$ cat src/rtl/dmac_pkg.sv
// Shared definitions for the DMA descriptor FIFO.
// Status-state encoding and default sizing constants.
package dmac_pkg;

  localparam int DMAC_ADDR_W = 8;
  localparam int DMAC_SIZE_W = 8;
  localparam int DMAC_DEPTH  = 8;

  typedef enum logic [2:0] {
    ST_IDLE        = 3'd0,
    ST_WRITE       = 3'd1,
    ST_READ        = 3'd2,
    ST_RDWR        = 3'd3,
    ST_WR_ERROR    = 3'd4,
    ST_RD_ERROR    = 3'd5,
    ST_WRITE_RDERR = 3'd6
  } dmac_state_e;

endpackage

$ cat src/rtl/dmac_desc_ram.sv
// Descriptor storage: one write port, one registered read port.
// Read register returns zero on cycles without a read.
module dmac_desc_ram #(
  parameter int W     = 24,
  parameter int DEPTH = 8,
  parameter int PTR_W = $clog2(DEPTH)
) (
  input  logic             clk,
  input  logic             reset,
  input  logic             i_we,
  input  logic [PTR_W-1:0] i_waddr,
  input  logic [W-1:0]     i_wdata,
  input  logic             i_re,
  input  logic [PTR_W-1:0] i_raddr,
  output logic [W-1:0]     o_rdata
);

  logic [W-1:0] r_mem [DEPTH];
  logic [W-1:0] r_rdata;

  // storage write; array is intentionally not reset
  always_ff @(posedge clk) begin
    if (i_we)
      r_mem[i_waddr] <= i_wdata;
  end

  // registered read, zero when idle
  always_ff @(posedge clk) begin
    if (reset)
      r_rdata <= '0;
    else if (i_re)
      r_rdata <= r_mem[i_raddr];
    else
      r_rdata <= '0;
  end

  assign o_rdata = r_rdata;

endmodule

$ cat src/rtl/dmac_desc_fifo.sv
// DMA descriptor FIFO with occupancy flags and status FSM.
// Status pulses report the previous cycle's request outcome.
module dmac_desc_fifo
  import dmac_pkg::*;
#(
  parameter int ADDR_W   = DMAC_ADDR_W,
  parameter int SIZE_W   = DMAC_SIZE_W,
  parameter int DEPTH    = DMAC_DEPTH,
  parameter int AF_LEVEL = DEPTH - 2,
  parameter int CNT_W    = $clog2(DEPTH) + 1,
  parameter int PTR_W    = $clog2(DEPTH)
) (
  input  logic              clk,
  input  logic              reset,
  input  logic              wr_en,
  input  logic              rd_en,
  input  logic              flush,
  input  logic [ADDR_W-1:0] in_srcaddr,
  input  logic [ADDR_W-1:0] in_desaddr,
  input  logic [SIZE_W-1:0] in_datasize,
  output logic [ADDR_W-1:0] out_srcaddr,
  output logic [ADDR_W-1:0] out_desaddr,
  output logic [SIZE_W-1:0] out_datasize,
  output logic              out_valid,
  output logic              full,
  output logic              empty,
  output logic              almost_full,
  output logic [CNT_W-1:0]  data_count,
  output logic              wr_ack,
  output logic              wr_err,
  output logic              rd_ack,
  output logic              rd_err
);

  localparam int DW = 2 * ADDR_W + SIZE_W;

  logic [PTR_W-1:0] r_head;
  logic [PTR_W-1:0] r_tail;
  logic [CNT_W-1:0] r_count;
  logic             r_out_valid;
  dmac_state_e      r_state;
  dmac_state_e      w_next;
  logic             w_rd_acc;
  logic             w_wr_acc;
  logic [DW-1:0]    w_rdata;

  // a same-cycle read frees the slot a write into a full FIFO needs
  always_comb begin
    w_rd_acc = rd_en && !flush && (r_count != '0);
    w_wr_acc = wr_en && !flush &&
               ((r_count < CNT_W'(DEPTH)) || w_rd_acc);
  end

  dmac_desc_ram #(
    .W     (DW),
    .DEPTH (DEPTH),
    .PTR_W (PTR_W)
  ) u_ram (
    .clk     (clk),
    .reset   (reset),
    .i_we    (w_wr_acc),
    .i_waddr (r_tail),
    .i_wdata ({in_srcaddr, in_desaddr, in_datasize}),
    .i_re    (w_rd_acc),
    .i_raddr (r_head),
    .o_rdata (w_rdata)
  );

  // pointers, occupancy and output-valid tracking
  always_ff @(posedge clk) begin
    if (reset || flush) begin
      r_head      <= '0;
      r_tail      <= '0;
      r_count     <= '0;
      r_out_valid <= 1'b0;
    end else begin
      r_out_valid <= w_rd_acc;
      if (w_wr_acc)
        r_tail <= r_tail + PTR_W'(1);
      if (w_rd_acc)
        r_head <= r_head + PTR_W'(1);
      case ({w_wr_acc, w_rd_acc})
        2'b10:   r_count <= r_count + CNT_W'(1);
        2'b01:   r_count <= r_count - CNT_W'(1);
        default: r_count <= r_count;
      endcase
    end
  end

  // status state register
  always_ff @(posedge clk) begin
    if (reset)
      r_state <= ST_IDLE;
    else
      r_state <= w_next;
  end

  // next status from this cycle's accept/reject outcome
  always_comb begin
    w_next = ST_IDLE;
    if (flush)
      w_next = ST_IDLE;
    else if (w_wr_acc && w_rd_acc)
      w_next = ST_RDWR;
    else if (w_wr_acc && rd_en)
      w_next = ST_WRITE_RDERR;
    else if (w_wr_acc)
      w_next = ST_WRITE;
    else if (w_rd_acc)
      w_next = ST_READ;
    else if (wr_en)
      w_next = ST_WR_ERROR;
    else if (rd_en)
      w_next = ST_RD_ERROR;
  end

  // status pulses decoded from state alone
  always_comb begin
    wr_ack = 1'b0;
    wr_err = 1'b0;
    rd_ack = 1'b0;
    rd_err = 1'b0;
    unique case (r_state)
      ST_WRITE:       wr_ack = 1'b1;
      ST_READ:        rd_ack = 1'b1;
      ST_RDWR: begin
        wr_ack = 1'b1;
        rd_ack = 1'b1;
      end
      ST_WR_ERROR:    wr_err = 1'b1;
      ST_RD_ERROR:    rd_err = 1'b1;
      ST_WRITE_RDERR: begin
        wr_ack = 1'b1;
        rd_err = 1'b1;
      end
      default: ;
    endcase
  end

  assign {out_srcaddr, out_desaddr, out_datasize} = w_rdata;
  assign out_valid   = r_out_valid;
  assign data_count  = r_count;
  assign full        = (r_count == CNT_W'(DEPTH));
  assign empty       = (r_count == '0);
  assign almost_full = (r_count >= CNT_W'(AF_LEVEL));

endmodule

$ cat config.mk
export PLATFORM = ihp-sg13g2
export DESIGN_NAME = dmac_desc_fifo
export DESIGN_NICKNAME = d
export VERILOG_FILES = /design/src/rtl/dmac_pkg.sv /design/src/rtl/dmac_desc_ram.sv /design/src/rtl/dmac_desc_fifo.sv
export SDC_FILE = /design/constraint.sdc
export NUM_CORES = 1
export LEC_CHECK = 0
export ABC_CLOCK_PERIOD_IN_PS = 2700
export BUFFER_PORTS_ARGS = -buffer_cell sg13g2_buf_2
export CORE_MARGIN = 24
export CORE_UTILIZATION = 45
export DETAILED_ROUTE_END_ITERATION = 12
export GPL_TIMING_DRIVEN = 0
export PLACE_DENSITY_LB_ADDON = 0.25
export REMOVE_ABC_BUFFERS = 1
export SLEW_MARGIN = 20
export SYNTH_ARGS = -nofsm -noshare
export SYNTH_HDL_FRONTEND = slang
export SYNTH_SLANG_ARGS = --single-unit
$ cat constraint.sdc
create_clock -name clk -period 2.7 [get_ports clk]
set_input_delay 0.54 -clock clk [delete_from_list [all_inputs] [get_ports clk]]
set_output_delay 0.54 -clock clk [all_outputs]
set_load 0.02 [all_outputs]
# Word-level counts from Yosys, hierarchy flattened
# Memories as Yosys holds them, arrays and structs flattened. A register that Yosys moved wholly into a read port is not among the register bits.
# Cells that the tools add are included.
[totals]
reg_bits = 14
output_inout_bits = 36
wordCells = 54
in_bits = 29
mem_count = 1
mem_bits_rw = 192
[mem_list]
columns = ["name", "words", "word_bits", "read_ports", "rd_clocked_by_memory_dff", "wr", "line", "text"]
rows = [
  ["u_ram.r_mem", 8, 24, 1, 1, 1, "dmac_desc_ram.sv:18", "logic [W-1:0] r_mem [DEPTH];"],
]
[classes]
magnitude_cmp = 2
add_sub_neg = 4
n_eq_ne = 9
muxes = 13
bitwise = 1
n_reduce_logical = 18
[ops]
columns = ["op", "n"]
rows = [
  ["$mux W3", 5],
  ["$eq A3 B3 Y1 const B", 3],
  ["$pmux W4 S2", 1],
  ["$reduce_or A2 Y1", 4],
  ["$add A3 B1 Y3 const B", 2],
  ["$eq A3 B2 Y1 const B", 2],
  ["$logic_and A1 B1 Y1", 6],
  ["$mux W1", 6],
  ["$reduce_or A3 Y1", 2],
  ["$add A4 B1 Y4 const B", 1],
  ["$eq A4 B4 Y1 const B", 1],
  ["$ge A4 B3 Y1 const B", 1],
  ["$logic_not A4 Y1", 1],
  ["$lt A4 B4 Y1 const B", 1],
  ["$reduce_bool A4 Y1", 1],
  ["$sub A4 B1 Y4 const B", 1],
  ["$eq A3 B1 Y1 const B", 1],
  ["$eq A2 B1 Y1 const B", 1],
  ["$eq A2 B2 Y1 const B", 1],
  ["$logic_or A1 B1 Y1", 2],
  ["$mux W2", 1],
  ["$reduce_bool A2 Y1", 1],
  ["$logic_not A1 Y1", 1],
  ["$not A1 Y1", 1],
]

# Depth between registers and ports, before layout
# Gate-level depths: netlist of run 1.
[logic_depth]
ltp_word = 8
depth_mapped = 8

# Modules after synthesis
# Synthesis of run 1 repeated with hierarchy kept, for this count alone.
[hier_totals]
cells_unflattened = 826
hier_area_um2 = 20074.4
[modules_own_cells]
columns = ["mod", "cells_per_inst", "area_per_inst_um2", "n_inst"]
rows = [
  ["dmac_desc_ram", 727, 18483.3, 1],
  ["dmac_desc_fifo", 99, 1591.1, 1],
]

# Worst setup path before layout of run 1
# Ideal clock, no wire load.
[synth_timing]
kind = "input to register"
from = "input port wr_en"
to = "memory u_ram.r_mem[3][10]"
path_slack_ns = 1.212
t_arrival_ns = 1.366
path_buffers = 3
path_stages = 7
required_time_ns = 2.578
path_cell_list = "buf_16 nor2b_2 nand4_1 nor2_2 buf_8 buf_16 mux2_1"
[synth_via]
elab_chain_len = 4
[synth_lines]
columns = ["item", "line", "text"]
rows = [
  ["start: declaration", "dmac_desc_fifo.sv:15", "input logic wr_en,"],
  ["$logic_and A1 B1 Y1 (2 in series)", "dmac_desc_fifo.sv:50", "w_wr_acc = wr_en && !flush &&"],
  ["$mux W1", "dmac_desc_ram.sv:23", "if (i_we)"],
  ["$mux W1 (not written as such)", "dmac_desc_ram.sv:24", "r_mem[i_waddr] <= i_wdata;"],
  ["end: declaration", "dmac_desc_ram.sv:18", ""],
]
# Every way passes these cells.

# Worst setup path in the final report of run 1
[layout_timing]
from = "input port rd_en"
to = "memory u_ram.r_mem[3][22]"
[layout_via]
elab_chain_len = 6
[layout_lines]
columns = ["item", "line", "text"]
rows = [
  ["start: declaration", "dmac_desc_fifo.sv:16", "input logic rd_en,"],
  ["$logic_and A1 B1 Y1 (2 in series)", "dmac_desc_fifo.sv:49", "w_rd_acc = rd_en && !flush && (r_count != '0);"],
  ["$logic_or A1 B1 Y1", "dmac_desc_fifo.sv:51", "((r_count < CNT_W'(DEPTH)) || w_rd_acc);"],
  ["$logic_and A1 B1 Y1", "dmac_desc_fifo.sv:50", ""],
  ["$mux W1", "dmac_desc_ram.sv:23", ""],
  ["$mux W1 (not written as such)", "dmac_desc_ram.sv:24", ""],
]
# Every way passes these cells.

==> results of run 1 <==
-- registers in the layout, indices dropped and copies added, names as in the netlist --
name,cells
u_ram.r_mem,192
u_ram.o_rdata,24
data_count,4
r_head,3
r_state,3
r_tail,3
out_valid,1
-- synth_stat cells (2+ instances only) --
| cell | n | share of area |
|---|---|---|
| sg13g2_a21oi_1 | 28 | 0.013 |
| sg13g2_and2_1 | 3 | 0.0014 |
| sg13g2_buf_1 | 41 | 0.016 |
| sg13g2_buf_16 | 7 | 0.017 |
| sg13g2_buf_2 | 13 | 0.0062 |
| sg13g2_buf_4 | 7 | 0.0053 |
| sg13g2_buf_8 | 11 | 0.014 |
| sg13g2_dfrbpq_1 | 230 | 0.59 |
| sg13g2_inv_1 | 8 | 0.0023 |
| sg13g2_mux2_1 | 196 | 0.19 |
| sg13g2_mux4_1 | 48 | 0.096 |
| sg13g2_nand2_1 | 26 | 0.0099 |
| sg13g2_nand2b_1 | 28 | 0.013 |
| sg13g2_nand3_1 | 5 | 0.0024 |
| sg13g2_nand4_1 | 6 | 0.0034 |
| sg13g2_nor2_1 | 17 | 0.0065 |
| sg13g2_nor2_2 | 2 | 0.0011 |
| sg13g2_nor2b_1 | 2 | 0.00095 |
| sg13g2_nor3_1 | 4 | 0.0019 |
| sg13g2_nor4_1 | 4 | 0.0023 |
| sg13g2_or2_1 | 2 | 0.00095 |
| sg13g2_or4_1 | 3 | 0.0023 |
| sg13g2_xnor2_1 | 4 | 0.0030 |
| sg13g2_xor2_1 | 3 | 0.0023 |
-- how the worst max path moves through the flow --
stage                         endpoint  slack (ns)  cells past startpoint
floorplan            u_ram.r_mem[2][0]       -0.06                      4
global placement     u_ram.r_mem[0][0]       -1.94                      5
detailed placement   u_ram.r_mem[3][0]        0.41                      8
CTS                 u_ram.r_mem[2][23]        0.72                      8
global route        u_ram.r_mem[6][14]        0.61                      9
finish              u_ram.r_mem[3][22]        0.72                      8
-- layout by cell type (no fill, tap or decap), types with 5 or more instances in the layout --
| cell | netlist | final |
|---|---|---|
| sg13g2_buf_8 | 11 | 9 |
| sg13g2_buf_1 | 41 | 71 |
| sg13g2_tiehi | 1 | 230 |
| sg13g2_buf_16 | 7 | 32 |
| sg13g2_nand3_1 | 5 | 5 |
| sg13g2_dfrbpq_1 | 230 | 230 |
| sg13g2_a21oi_1 | 28 | 28 |
| sg13g2_nand4_1 | 6 | 6 |
| sg13g2_mux2_1 | 196 | 196 |
| sg13g2_inv_1 | 8 | 8 |
| sg13g2_nor2_1 | 17 | 17 |
| sg13g2_mux4_1 | 48 | 48 |
| sg13g2_nand2b_1 | 28 | 28 |
| sg13g2_buf_2 | 13 | 64 |
| sg13g2_nand2_1 | 26 | 26 |
-- layer usage --
layer / wire length, µm / vias up / track usage
Metal1: - / 3158 / -
Metal2: 16400 / 2578 / 0.152
Metal3: 16000 / 36 / 0.118
Metal4: 250 / 0 / 0.000602
Metal5: 0 / - / 0
-- logic make-up (layout without fill, tap and decap cells) --
family	count (synthesis)	count (layout)	share of synthesized area
AO/OA/AOI/OAI	29	29	0.0139
buffers and inverters	87	185	0.0596
AND/OR/NAND/NOR	105	105	0.0484
other	1	230	0.000380
flip-flops	230	230	0.590
XOR/XNOR	7	7	0.00532
multiplexers	244	244	0.282
-- power by group through the flow --
stage                     Clock, mW  Combinational (mW)  Sequential [mW]
after CTS                      2.99               0.343             4.96
after detailed placement          0               0.340             4.99
after global placement            0               0.343             4.99
after global routing           3.12               0.383             4.97
after floorplan                   0               0.270             4.97
final                          2.96               0.346             4.96
-- cell type report --
cell class / count / area share
tie: 230 / 0.0744
timing repair buffer: 135 / 0.0489
sequential: 230 / 0.503
multi-input combinational: 385 / 0.298
inverter: 8 / 0.00194
clock buffer: 41 / 0.0742
clock inverter: 1 / 0.000324
-- metrics by stage --
step	hold slack, ns	cells	setup TNS (ns)	setup WS, ns
2_1_floorplan	0.299	853	-4.47	-0.0620
3_3_place_gp	0.308	917	-182.01	-1.94
3_5_place_dp	0.309	988	0	0.408
4_1_cts	0.317	1030	0	0.723
5_1_grt	0.320	1030	0	0.607
6_report	0.314	1030	0	0.717
-- critical path, stage by stage --
cell and delay (ns):
sg13g2_buf_2 0.07, sg13g2_buf_1 0.16, sg13g2_nand2b_2 0.15, sg13g2_nand4_1 0.25, sg13g2_nor2_2 0.11, sg13g2_buf_1 0.28, sg13g2_buf_1 0.36, sg13g2_mux2_1 0.23
==> Flow_metrics.wiki, run 1 <==
{| class="wikitable"
! Metric !! Value
|-
| Outcome || completed
|-
| Seq pwr share || 0.600
|-
| Top fanout value on the critical path || 8
|-
| Detail-routed via count per cell || 5.60
|-
| Final setup vio count || 0
|-
| Max Buffers Root-to-Sink || 3
|-
| Clock group share of total power || 0.358
|-
| Via count of the first global-routing pass || 6409
|-
| Fraction of final layout cells sized beyond drive strength 1 || 0.108
|-
| Area of placed instances || 20800 µm²
|-
| Unique masters post-synth || 29
|-
| Timing startpoint of the critical path || rd_en
|-
| Sum of internal, switching and leakage power || 8.26 mW
|-
| Clk sink count || 230
|-
| Final Routed Wirelength || 32600 µm
|-
| Clock slew at reported path FFs || 0.02 ns
|-
| Antenna cells || 0
|-
| Clock tree from TritonCTS || built
|-
| Avg Inst Size Synth || 27.2 µm²
|-
| Part of the power in combinational logic || 0.042
|-
| Post-route standard cell area excluding fillers || 22400 µm²
|-
| Setup CP Type || input pin to flip-flop
|-
| Number of max-fanout violations in the final report || 0
|-
| Flip-flop and latch count after synthesis || 230
|-
| All-layer global routing usage || 0.0668
|-
| Worst min-delay path endpoint || u_ram.r_mem[5][21]
|-
| Global-route wire length before repair || 48500 µm
|-
| Die ar. || 64500 µm²
|-
| Buffers added on ports || 64
|-
| Nets@finish || 1057
|-
| Number of vias in the routed layout || 5772
|-
| Area occupied by multi-input gates || 6680 µm²
|-
| # resized after CTS || 0
|-
| Number of optimization iterations in the first detailed-route pass || 4
|-
| Number of hold violations in the final report || 0
|-
| Height of the chip || 254 µm
|-
| Worst Hold Path Cells || 1
|-
| Setup repair after global routing missed its margin || no
|-
| Starting utilization of the core area || 0.463
|-
| Initial antenna violation count || 0
|-
| Flop2flop setup slack || 0.84 ns
|-
| Area Overhead vs Synth || 17.5%
|-
| Setup Buffers After CTS || 0
|-
| Lkg Pwr || 1320 nW
|-
| Mapped Area || 19100 µm²
|-
| Relative slew slack || 0.817
|-
| Achievable clock frequency || 0.504 GHz
|-
| Core footprint || 41300 µm²
|-
| Maximum vdd ir drop || 3680 µV
|-
| Min-Delay Startpoint || u_ram.r_mem[5][21]
|-
| Setup crit end kind || flip-flop
|-
| Pwr/cell area || 369 nW/µm²
|-
| Clk root buf || sg13g2_buf_8
|-
| Area taken by flip-flops and latches || 11300 µm²
|-
| Maximum Capacitance Violations || 0
|-
| Iteration-0 DRC count of the detailed router || 215
|-
| Pin count of the biggest net entering global routing || 9
|-
| WL/cell || 31.7 µm
|-
| Total CTS buffers || 38
|-
| Tap Cells || 0
|-
| Final slew viol count || 0
|-
| Path depth of the worst reg2reg path || 6
|-
| Post-cts hold buffer count || 0
|-
| Warnings from Yosys || 1
|-
| Floorplan row count || 53
|-
| Die Width || 254 µm
|-
| Share of synthesized area occupied by flip-flops and latches || 0.590
|-
| CP startpoint kind || input pin
|-
| Period Utilization, post-route || 0.735
|-
| Post-route ant nets || 0
|-
| Switching part of the total || 0.146
|-
| Class of the tightest hold or removal check || flip-flop to flip-flop
|-
| Global route overflow || 0
|-
| DP HPWL || 23400 µm
|-
| Clock network latency to the later pin of the worst-skew pair || 0.29 ns
|-
| Number of H-tree levels || 3
|-
| Internal power of the cells || 7.05 mW
|-
| Most frequently used flop master after synthesis || sg13g2_dfrbpq_1
|-
| Boundary Pins || 65
|-
| Global placement routability congestion || 0.493
|-
| End of the worst register-to-register path || u_ram.o_rdata[16]
|-
| Slew @ Worst Pin || 0.458 ns
|-
| Crit path time final || 1.98 ns
|-
| Worst r2r src || r_head[0]
|-
| Switching Power || 1.21 mW
|-
| Synth Instances || 703
|-
| Core occupancy in the finished layout || 0.544
|-
| Number of design rule violations left after detail routing || 0
|-
| Data arrival, critical path || 2.15 ns
|-
| Clock tree skew after final layout || 0.00498 ns
|-
| Filler cells || 2122
|-
| Required time of the critical path || 2.87 ns
|}
Power figures use the tool's default switching activity.
==> run 2, diff against run 1 <==
--- a/config.mk
+++ b/config.mk
@@ -5,7 +5,7 @@
 export SDC_FILE = /design/constraint.sdc
 export NUM_CORES = 1
 export LEC_CHECK = 0
-export ABC_CLOCK_PERIOD_IN_PS = 2700
+export ABC_CLOCK_PERIOD_IN_PS = 1700
 export BUFFER_PORTS_ARGS = -buffer_cell sg13g2_buf_2
 export CORE_MARGIN = 24
 export CORE_UTILIZATION = 45
==> constraint.sdc (replaced) <==
create_clock -name clk -period 1.7 [get_ports clk]
set_input_delay 0.34 -clock clk [delete_from_list [all_inputs] [get_ports clk]]
set_output_delay 0.34 -clock clk [all_outputs]
set_load 0.02 [all_outputs]
==> run 2 against run 1 <==
  * Cell area up 0.11%
  * Largest cell class unchanged
  * Clock skew about the same
  * Largest power group unchanged
  * Sequential power up 59%
  * Final cell count unchanged
  * Critical path type unchanged
  * Die area unchanged
  * Critical endpoint is now u_ram.r_mem[1][4]
==> Flow_metrics.wiki, run 2 (synthesized netlist as in run 1, its figures left out) <==
{| class="wikitable"
! Metric !! Value
|-
| Final setup vio count || 0 (unchanged)
|-
| Number of max-fanout violations in the final report || 0 (unchanged)
|-
| GR Layer Usage Metal3 || 0.118 (about the same)
|-
| Largest register by flop count || u_ram.r_mem
|-
| Max FFs per register || 192 (unchanged)
|-
| Clk root buf || sg13g2_buf_8
|-
| Slew @ Worst Pin || 0.462 ns (+0.00379 ns)
|-
| WL/cell || 31.7 µm (about the same)
|-
| Sum of negative setup slack || 0 ns (unchanged)
|-
| Setup repair after global routing missed its margin || no
|-
| Fraction of final layout cells sized beyond drive strength 1 || 0.121 (+0.0136)
|-
| Final slew viol count || 0 (unchanged)
|-
| Area occupied by multi-input gates || 6680 µm² (unchanged)
|-
| Global placement routability congestion || 0.493 (unchanged)
|-
| Post-route ant nets || 0 (unchanged)
|-
| Top Usage Layer GRT || Metal2
|-
| Filler cells || 2120 (-0.094%)
|-
| Worst r2r src || data_count[3]
|-
| Clock slew at reported path FFs || 0.02 ns (about the same)
|-
| All-layer global routing usage || 0.0669 (about the same)
|-
| Achievable clock frequency || 0.611 GHz
|-
| Via count of the first global-routing pass || 6410 (+0.016%)
|-
| Final Routed Wirelength || 32600 µm (about the same)
|-
| Internal power of the cells || 11.2 mW (+59%)
|-
| Required time of the critical path || 1.87 ns (-1.00 ns)
|-
| Outcome || completed
|-
| Number of optimization iterations in the first detailed-route pass || 4 (unchanged)
|-
| Sum of internal, switching and leakage power || 13.1 mW (+59%)
|-
| Floorplan row count || 53 (unchanged)
|-
| End of the worst register-to-register path || u_ram.r_mem[1][4]
|-
| Post-cts hold buffer count || 0 (unchanged)
|-
| Initial antenna violation count || 0 (unchanged)
|-
| Switching Power || 1.92 mW (+59%)
|-
| Maximum vdd ir drop || 6250 µV (+70%)
|-
| Tap Cells || 0 (unchanged)
|-
| Pwr/cell area || 585 nW/µm² (+59%)
|-
| Buffers added on ports || 64 (unchanged)
|-
| CP startpoint kind || input pin
|-
| Die Width || 254 µm (unchanged)
|-
| Clk sink count || 230 (unchanged)
|-
| Antenna cells || 0 (unchanged)
|-
| Setup Buffers After CTS || 0 (unchanged)
|-
| Setup CP Type || input pin to flip-flop
|-
| Area taken by flip-flops and latches || 11300 µm² (unchanged)
|-
| Number of vias in the routed layout || 5757 (-0.26%)
|-
| Global route overflow || 0 (unchanged)
|-
| Maximum Capacitance Violations || 0 (unchanged)
|-
| Period Utilization, post-route || 0.963
|-
| Worst Hold Path Cells || 3 (+2)
|-
| Iteration-0 DRC count of the detailed router || 239 (+11%)
|-
| Clock tree from TritonCTS || built
|-
| Global-route wire length before repair || 48500 µm (about the same)
|-
| Flop2flop setup slack || 0.13 ns (-0.71 ns)
|-
| Setup crit end kind || flip-flop
|-
| Pin count of the biggest net entering global routing || 9 (unchanged)
|-
| Switching part of the total || 0.146 (about the same)
|-
| Number of design rule violations left after detail routing || 0 (unchanged)
|-
| Total CTS buffers || 38 (unchanged)
|-
| Min-Delay Startpoint || wr_en
|-
| Top fanout value on the critical path || 8 (unchanged)
|-
| Height of the chip || 254 µm (unchanged)
|-
| Die ar. || 64500 µm² (unchanged)
|-
| Metal4 usage in global routing || 0.000602 (unchanged)
|-
| Detail-routed via count per cell || 5.59 (-0.26%)
|-
| Number of hold violations in the final report || 0 (unchanged)
|-
| Number of H-tree levels || 3 (unchanged)
|-
| Worst min-delay path endpoint || r_state[1]
|-
| Crit path time final || 1.64 ns
|-
| Part of the power in combinational logic || 0.042 (about the same)
|-
| Global-route Metal2 utilization || 0.152 (about the same)
|-
| Clock tree skew after final layout || 0.00512 ns (+0.000144 ns)
|-
| Area Overhead vs Synth || 17.6%
|-
| DP HPWL || 23400 µm (unchanged)
|-
| Clock group share of total power || 0.358 (about the same)
|-
| Commonest non-fill, non-tap cells in the layout || 230 x sg13g2_dfrbpq_1, 230 x sg13g2_tiehi, 196 x sg13g2_mux2_1
|-
| Class of the tightest hold or removal check || input pin to flip-flop
|-
| Clock network latency to the later pin of the worst-skew pair || 0.29 ns (about the same)
|-
| Max Buffers Root-to-Sink || 3 (unchanged)
|-
| Core footprint || 41300 µm² (unchanged)
|-
| Lkg Pwr || 1320 nW (about the same)
|-
| Data arrival, critical path || 1.80 ns (-0.35 ns)
|-
| Nets@finish || 1057 (unchanged)
|-
| Starting utilization of the core area || 0.463 (unchanged)
|-
| Relative slew slack || 0.816 (-0.00151)
|-
| Path depth of the worst reg2reg path || 6 (unchanged)
|-
| Seq pwr share || 0.600 (about the same)
|-
| Boundary Pins || 65 (unchanged)
|}
==> run 2: critical path, cell delays in order <==
cell,delay (ns)
sg13g2_buf_2,0.08
sg13g2_buf_1,0.14
sg13g2_nand2b_2,0.17
sg13g2_and2_1,0.13
sg13g2_nand4_1,0.07
sg13g2_buf_1,0.26
sg13g2_buf_1,0.38
sg13g2_mux2_1,0.24
==> run 2: metal layers <==
| metal | wire, µm | share of wire |
|---|---|---|
| Metal2 | 16300 | 0.50 |
| Metal3 | 16000 | 0.49 |
| Metal4 | 342 | 0.010 |
| Metal5 | 0 | 0 |
==> run 2: timing repair <==
item                                   CTS  global route
gates resized for setup                  6             8
endpoints found under the hold margin    0             0
setup endpoints to repair               46            75
==> run 2: worst max path at each step <==
stage                   start           endpoint  slack, ns  cells past startpoint
finish                  rd_en  u_ram.r_mem[1][4]       0.06                      8
global route            rd_en  u_ram.r_mem[5][7]      0.007                      8
CTS                 r_head[0]  u_ram.o_rdata[16]       0.02                      6
detailed placement      rd_en  u_ram.r_mem[3][0]      -0.39                      8
global placement        wr_en  u_ram.r_mem[0][0]      -2.74                      5
floorplan               wr_en  u_ram.r_mem[2][0]      -0.86                      4
==> run 2: power groups by stage <==
stage | logic (mW) | clock network, mW | registers [mW]
6_report | 0.550 | 4.70 | 7.87
5_1_grt | 0.608 | 4.95 | 7.89
4_1_cts | 0.545 | 4.75 | 7.87
3_5_place_dp | 0.540 | 0 | 7.93
3_3_place_gp | 0.545 | 0 | 7.93
2_1_floorplan | 0.429 | 0 | 7.89
==> run 2: stage by stage <==
step	utilization	instance area, µm²	setup WS, ns	cells	hold slack (ns)
2_1_floorplan	-	19700	-0.862	853	0.299
3_3_place_gp	0.491	20200	-2.74	917	0.308
3_5_place_dp	0.503	20800	-0.392	988	0.309
4_1_cts	0.544	22400	0.0159	1030	0.258
5_1_grt	0.544	22400	0.00700	1030	0.260
6_report	0.544	22400	0.0629	1030	0.287
==> run 2: layout make-up <==
| type | count | share of cell area |
|---|---|---|
| tie cells | 230 | 0.0744 |
| inverters | 8 | 0.00194 |
| repair buffers | 135 | 0.0500 |
| clock buffers | 41 | 0.0741 |
| clock inverters | 1 | 0.000323 |
| multi-input cells | 385 | 0.297 |
| flip-flops and latches | 230 | 0.502 |
==> run 3, diff against run 2 <==
--- a/config.mk
+++ b/config.mk
@@ -5,8 +5,9 @@
 export SDC_FILE = /design/constraint.sdc
 export NUM_CORES = 1
 export LEC_CHECK = 0
-export ABC_CLOCK_PERIOD_IN_PS = 1700
+export ABC_CLOCK_PERIOD_IN_PS = 1450
 export BUFFER_PORTS_ARGS = -buffer_cell sg13g2_buf_2
+export CORE_ASPECT_RATIO = 0.9
 export CORE_MARGIN = 24
 export CORE_UTILIZATION = 45
 export DETAILED_ROUTE_END_ITERATION = 12
==> constraint.sdc (replaced) <==
create_clock -name clk -period 1.45 [get_ports clk]
set_input_delay 0.29 -clock clk [delete_from_list [all_inputs] [get_ports clk]]
set_output_delay 0.29 -clock clk [all_outputs]
set_load 0.02 [all_outputs]
==> run 3 against run 2 <==
  * Die area is essentially flat
  * Via count increased by 1.2%
  * Register-to-register slack got worse by 0.04 ns
  * Flip-flop and latch count is the same
  * Clock skew hardly changed
  * Combinational power is 17% higher
  * Non-clock buffer count is 5 higher
  * Utilization is 0.53 points lower
  * Wire length fell by 2.4%
  * Critical path type unchanged
  * Critical endpoint is now u_ram.r_mem[0][16]
==> Flow_metrics.wiki, run 3 (synthesized netlist as in run 1, its figures left out) <==
{| class="wikitable"
! Metric !! Value
|-
| Flop2flop setup slack || 0.09 ns (-0.04 ns)
|-
| Detail-routed via count per cell || 5.63 (+0.71%)
|-
| CP startpoint kind || input pin
|-
| Worst Hold Path Cells || 3 (unchanged)
|-
| DP HPWL || 23100 µm (-1.5%)
|-
| Cell repeated most along the worst path || sg13g2_buf_2
|-
| Seq pwr share || 0.600 (about the same)
|-
| Boundary Pins || 65 (unchanged)
|-
| WL/cell || 30.8 µm (-2.9%)
|-
| Maximum vdd ir drop || 7940 µV (+27%)
|-
| Worst r2r src || r_head[0]
|-
| Area Overhead vs Synth || 18.1%
|-
| Clock network latency to the later pin of the worst-skew pair || 0.29 ns (about the same)
|-
| Switching part of the total || 0.146 (about the same)
|-
| Crit path time final || 1.38 ns
|-
| Switching Power || 2.25 mW (+17%)
|-
| Cell count after placement || 991 (+0.30%)
|-
| Fraction of final layout cells sized beyond drive strength 1 || 0.132 (+0.0110)
|-
| Setup crit end kind || flip-flop
|-
| Post-cts hold buffer count || 0 (unchanged)
|-
| Max incr delay on CP || 0.21 ns (-0.17 ns)
|-
| Worst path buffer plus inverter count || 4 (unchanged)
|-
| Antenna cells || 0 (unchanged)
|-
| Via count of the first global-routing pass || 6434 (+0.37%)
|-
| Global route overflow || 0 (unchanged)
|-
| Height of the chip || 243 µm (-4.2%)
|-
| Max FFs per register || 192 (unchanged)
|-
| Clock group share of total power || 0.358 (about the same)
|-
| Post-route ant nets || 0 (unchanged)
|-
| Max Buffers Root-to-Sink || 3 (unchanged)
|-
| Pin count of the biggest net entering global routing || 9 (unchanged)
|-
| Core occupancy in the finished layout || 0.539 (-0.00527)
|-
| Clk sink count || 230 (unchanged)
|-
| Die ar. || 64500 µm² (about the same)
|-
| Starting utilization of the core area || 0.456 (-0.00632)
|-
| Number of H-tree levels || 3 (unchanged)
|-
| Kind of cell adding the most delay to the critical path || buffers and inverters
|-
| Global placement routability congestion || 0.505 (+2.6%)
|-
| Class of the tightest hold or removal check || input pin to flip-flop
|-
| Slowest cell on the critical path || sg13g2_buf_2
|-
| Min-Delay Startpoint || wr_en
|-
| Clk root buf || sg13g2_buf_8
|-
| Commonest non-fill, non-tap cells in the layout || 230 x sg13g2_dfrbpq_1, 230 x sg13g2_tiehi, 196 x sg13g2_mux2_1
|-
| Die Width || 265 µm (+4.4%)
|-
| Tap Cells || 0 (unchanged)
|-
| Clock tree skew after final layout || 0.00501 ns (-0.000111 ns)
|-
| Core footprint || 41800 µm² (+1.4%)
|-
| Top fanout value on the critical path || 8 (unchanged)
|-
| List of cells traversed by the critical path || buf_2 -> buf_1 -> nand2b_2 -> nand2_2 -> nor4_1 -> buf_2 -> buf_2 -> mux2_1
|-
| Worst min-delay path endpoint || r_state[1]
|-
| Setup CP Type || input pin to flip-flop
|-
| Clock slew at reported path FFs || 0.02 ns (about the same)
|-
| Global-route wire length before repair || 48000 µm (-1.2%)
|-
| Lkg Pwr || 1350 nW (+2.4%)
|-
| Final setup vio count || 0 (unchanged)
|-
| Setup repair after global routing missed its margin || no
|-
| Area of placed instances || 20800 µm² (+0.11%)
|-
| All-layer global routing usage || 0.0656 (-0.00126)
|-
| Final worst hold slack || 0.234 ns (-0.0522 ns)
|-
| Relative slew slack || 0.823 (+0.00700)
|-
| Pwr/cell area || 683 nW/µm² (+17%)
|-
| Required time of the critical path || 1.61 ns (-0.26 ns)
|-
| Sum of negative setup slack || 0 ns (unchanged)
|-
| Iteration-0 DRC count of the detailed router || 223 (-6.7%)
|-
| Number of max-fanout violations in the final report || 0 (unchanged)
|-
| Clock tree from TritonCTS || built
|-
| Total CTS buffers || 38 (unchanged)
|-
| Number of hold violations in the final report || 0 (unchanged)
|-
| Number of design rule violations left after detail routing || 0 (unchanged)
|-
| Data arrival, critical path || 1.54 ns (-0.26 ns)
|-
| Final Routed Wirelength || 31800 µm (-2.4%)
|-
| Part of the power in combinational logic || 0.042 (about the same)
|-
| Path depth of the worst reg2reg path || 5 (-1)
|-
| Final slew viol count || 0 (unchanged)
|-
| Initial antenna violation count || 0 (unchanged)
|-
| Period Utilization, post-route || 0.951
|-
| Maximum Capacitance Violations || 0 (unchanged)
|-
| Non-filler instance count after layout || 1035 (+0.49%)
|-
| Achievable clock frequency || 0.725 GHz
|-
| End of the worst register-to-register path || u_ram.o_rdata[21]
|-
| Nets@finish || 1062 (+0.47%)
|-
| Floorplan row count || 51 (-3.8%)
|-
| Internal power of the cells || 13.1 mW (+17%)
|-
| Post-route standard cell area excluding fillers || 22500 µm² (+0.40%)
|-
| Number of optimization iterations in the first detailed-route pass || 4 (unchanged)
|-
| Slew @ Worst Pin || 0.444 ns (-0.0176 ns)
|-
| Buffers added on ports || 64 (unchanged)
|-
| Largest register by flop count || u_ram.r_mem
|-
| Outcome || completed
|-
| Number of vias in the routed layout || 5826 (+1.2%)
|}
-- run 3: cell count changes in the layout (fill, tap and decap cells not counted), sizes merged --
cell | before | now
buf | 176 | 181
-- run 3: layout make-up --
class                           count  area [µm²]
Clock buffer                       41        1660
Clock inverter                      1        7.26
Fill cell                        2143       19300
Inverter                            8        43.5
Multi-Input combinational cell    385        6680
Sequential cell                   230       11300
Tie cell                          230        1670
Timing Repair Buffer              140        1210
-- run 3: stage by stage --
| stage | power [mW] | setup WS (ns) |
|---|---|---|
| floorplan | 9.76 | -1.06 |
| global placement | 9.94 | -2.98 |
| detailed placement | 9.93 | -0.458 |
| CTS | 15.5 | 0.00120 |
| global route | 15.8 | 0.00186 |
| finish | 15.4 | 0.0704 |
-- run 3: power by group through the flow --
| stage | registers [mW] | clock network [mW] | logic (mW) |
|---|---|---|---|
| detailed placement | 9.30 | 0 | 0.633 |
| finish | 9.23 | 5.51 | 0.646 |
| floorplan | 9.26 | 0 | 0.503 |
| global route | 9.26 | 5.81 | 0.710 |
| global placement | 9.30 | 0 | 0.640 |
| CTS | 9.23 | 5.58 | 0.640 |
-- run 3: worst max path at each step --
stage | to | startpoint | slack [ns] | cells past startpoint
floorplan | u_ram.r_mem[2][0] | wr_en | -1.06 | 4
global placement | u_ram.r_mem[2][7] | wr_en | -2.98 | 5
detailed placement | u_ram.r_mem[7][10] | rd_en | -0.46 | 8
CTS | u_ram.r_mem[7][6] | rd_en | 0.001 | 8
global route | u_ram.r_mem[4][16] | rd_en | 0.002 | 8
finish | u_ram.r_mem[0][16] | rd_en | 0.07 | 8
-- run 3: worst register-to-register path, stage delays in order, from the launching register on --
cell and delay [ns]:
sg13g2_dfrbpq_1 0.21, sg13g2_buf_1 0.17, sg13g2_buf_1 0.40, sg13g2_mux4_1 0.33
sg13g2_nand2b_1 0.05, sg13g2_a21oi_1 0.08
-- run 3: repair_timing --
| item | 4_1_cts | 5_1_grt |
|---|---|---|
| pin swaps | 0 | 1 |
| setup buffers | 0 | 2 |
| setup endpoints to repair | 92 | 140 |
| gates resized for setup | 14 | 17 |
-- run 3: routing by layer --
metal,GRT usage,up-vias,wire length (µm)
Metal5,0,-,6
Metal4,0.00148,2,418
Metal3,0.113,46,14900
Metal2,0.152,2612,16500
Metal1,-,3166,-
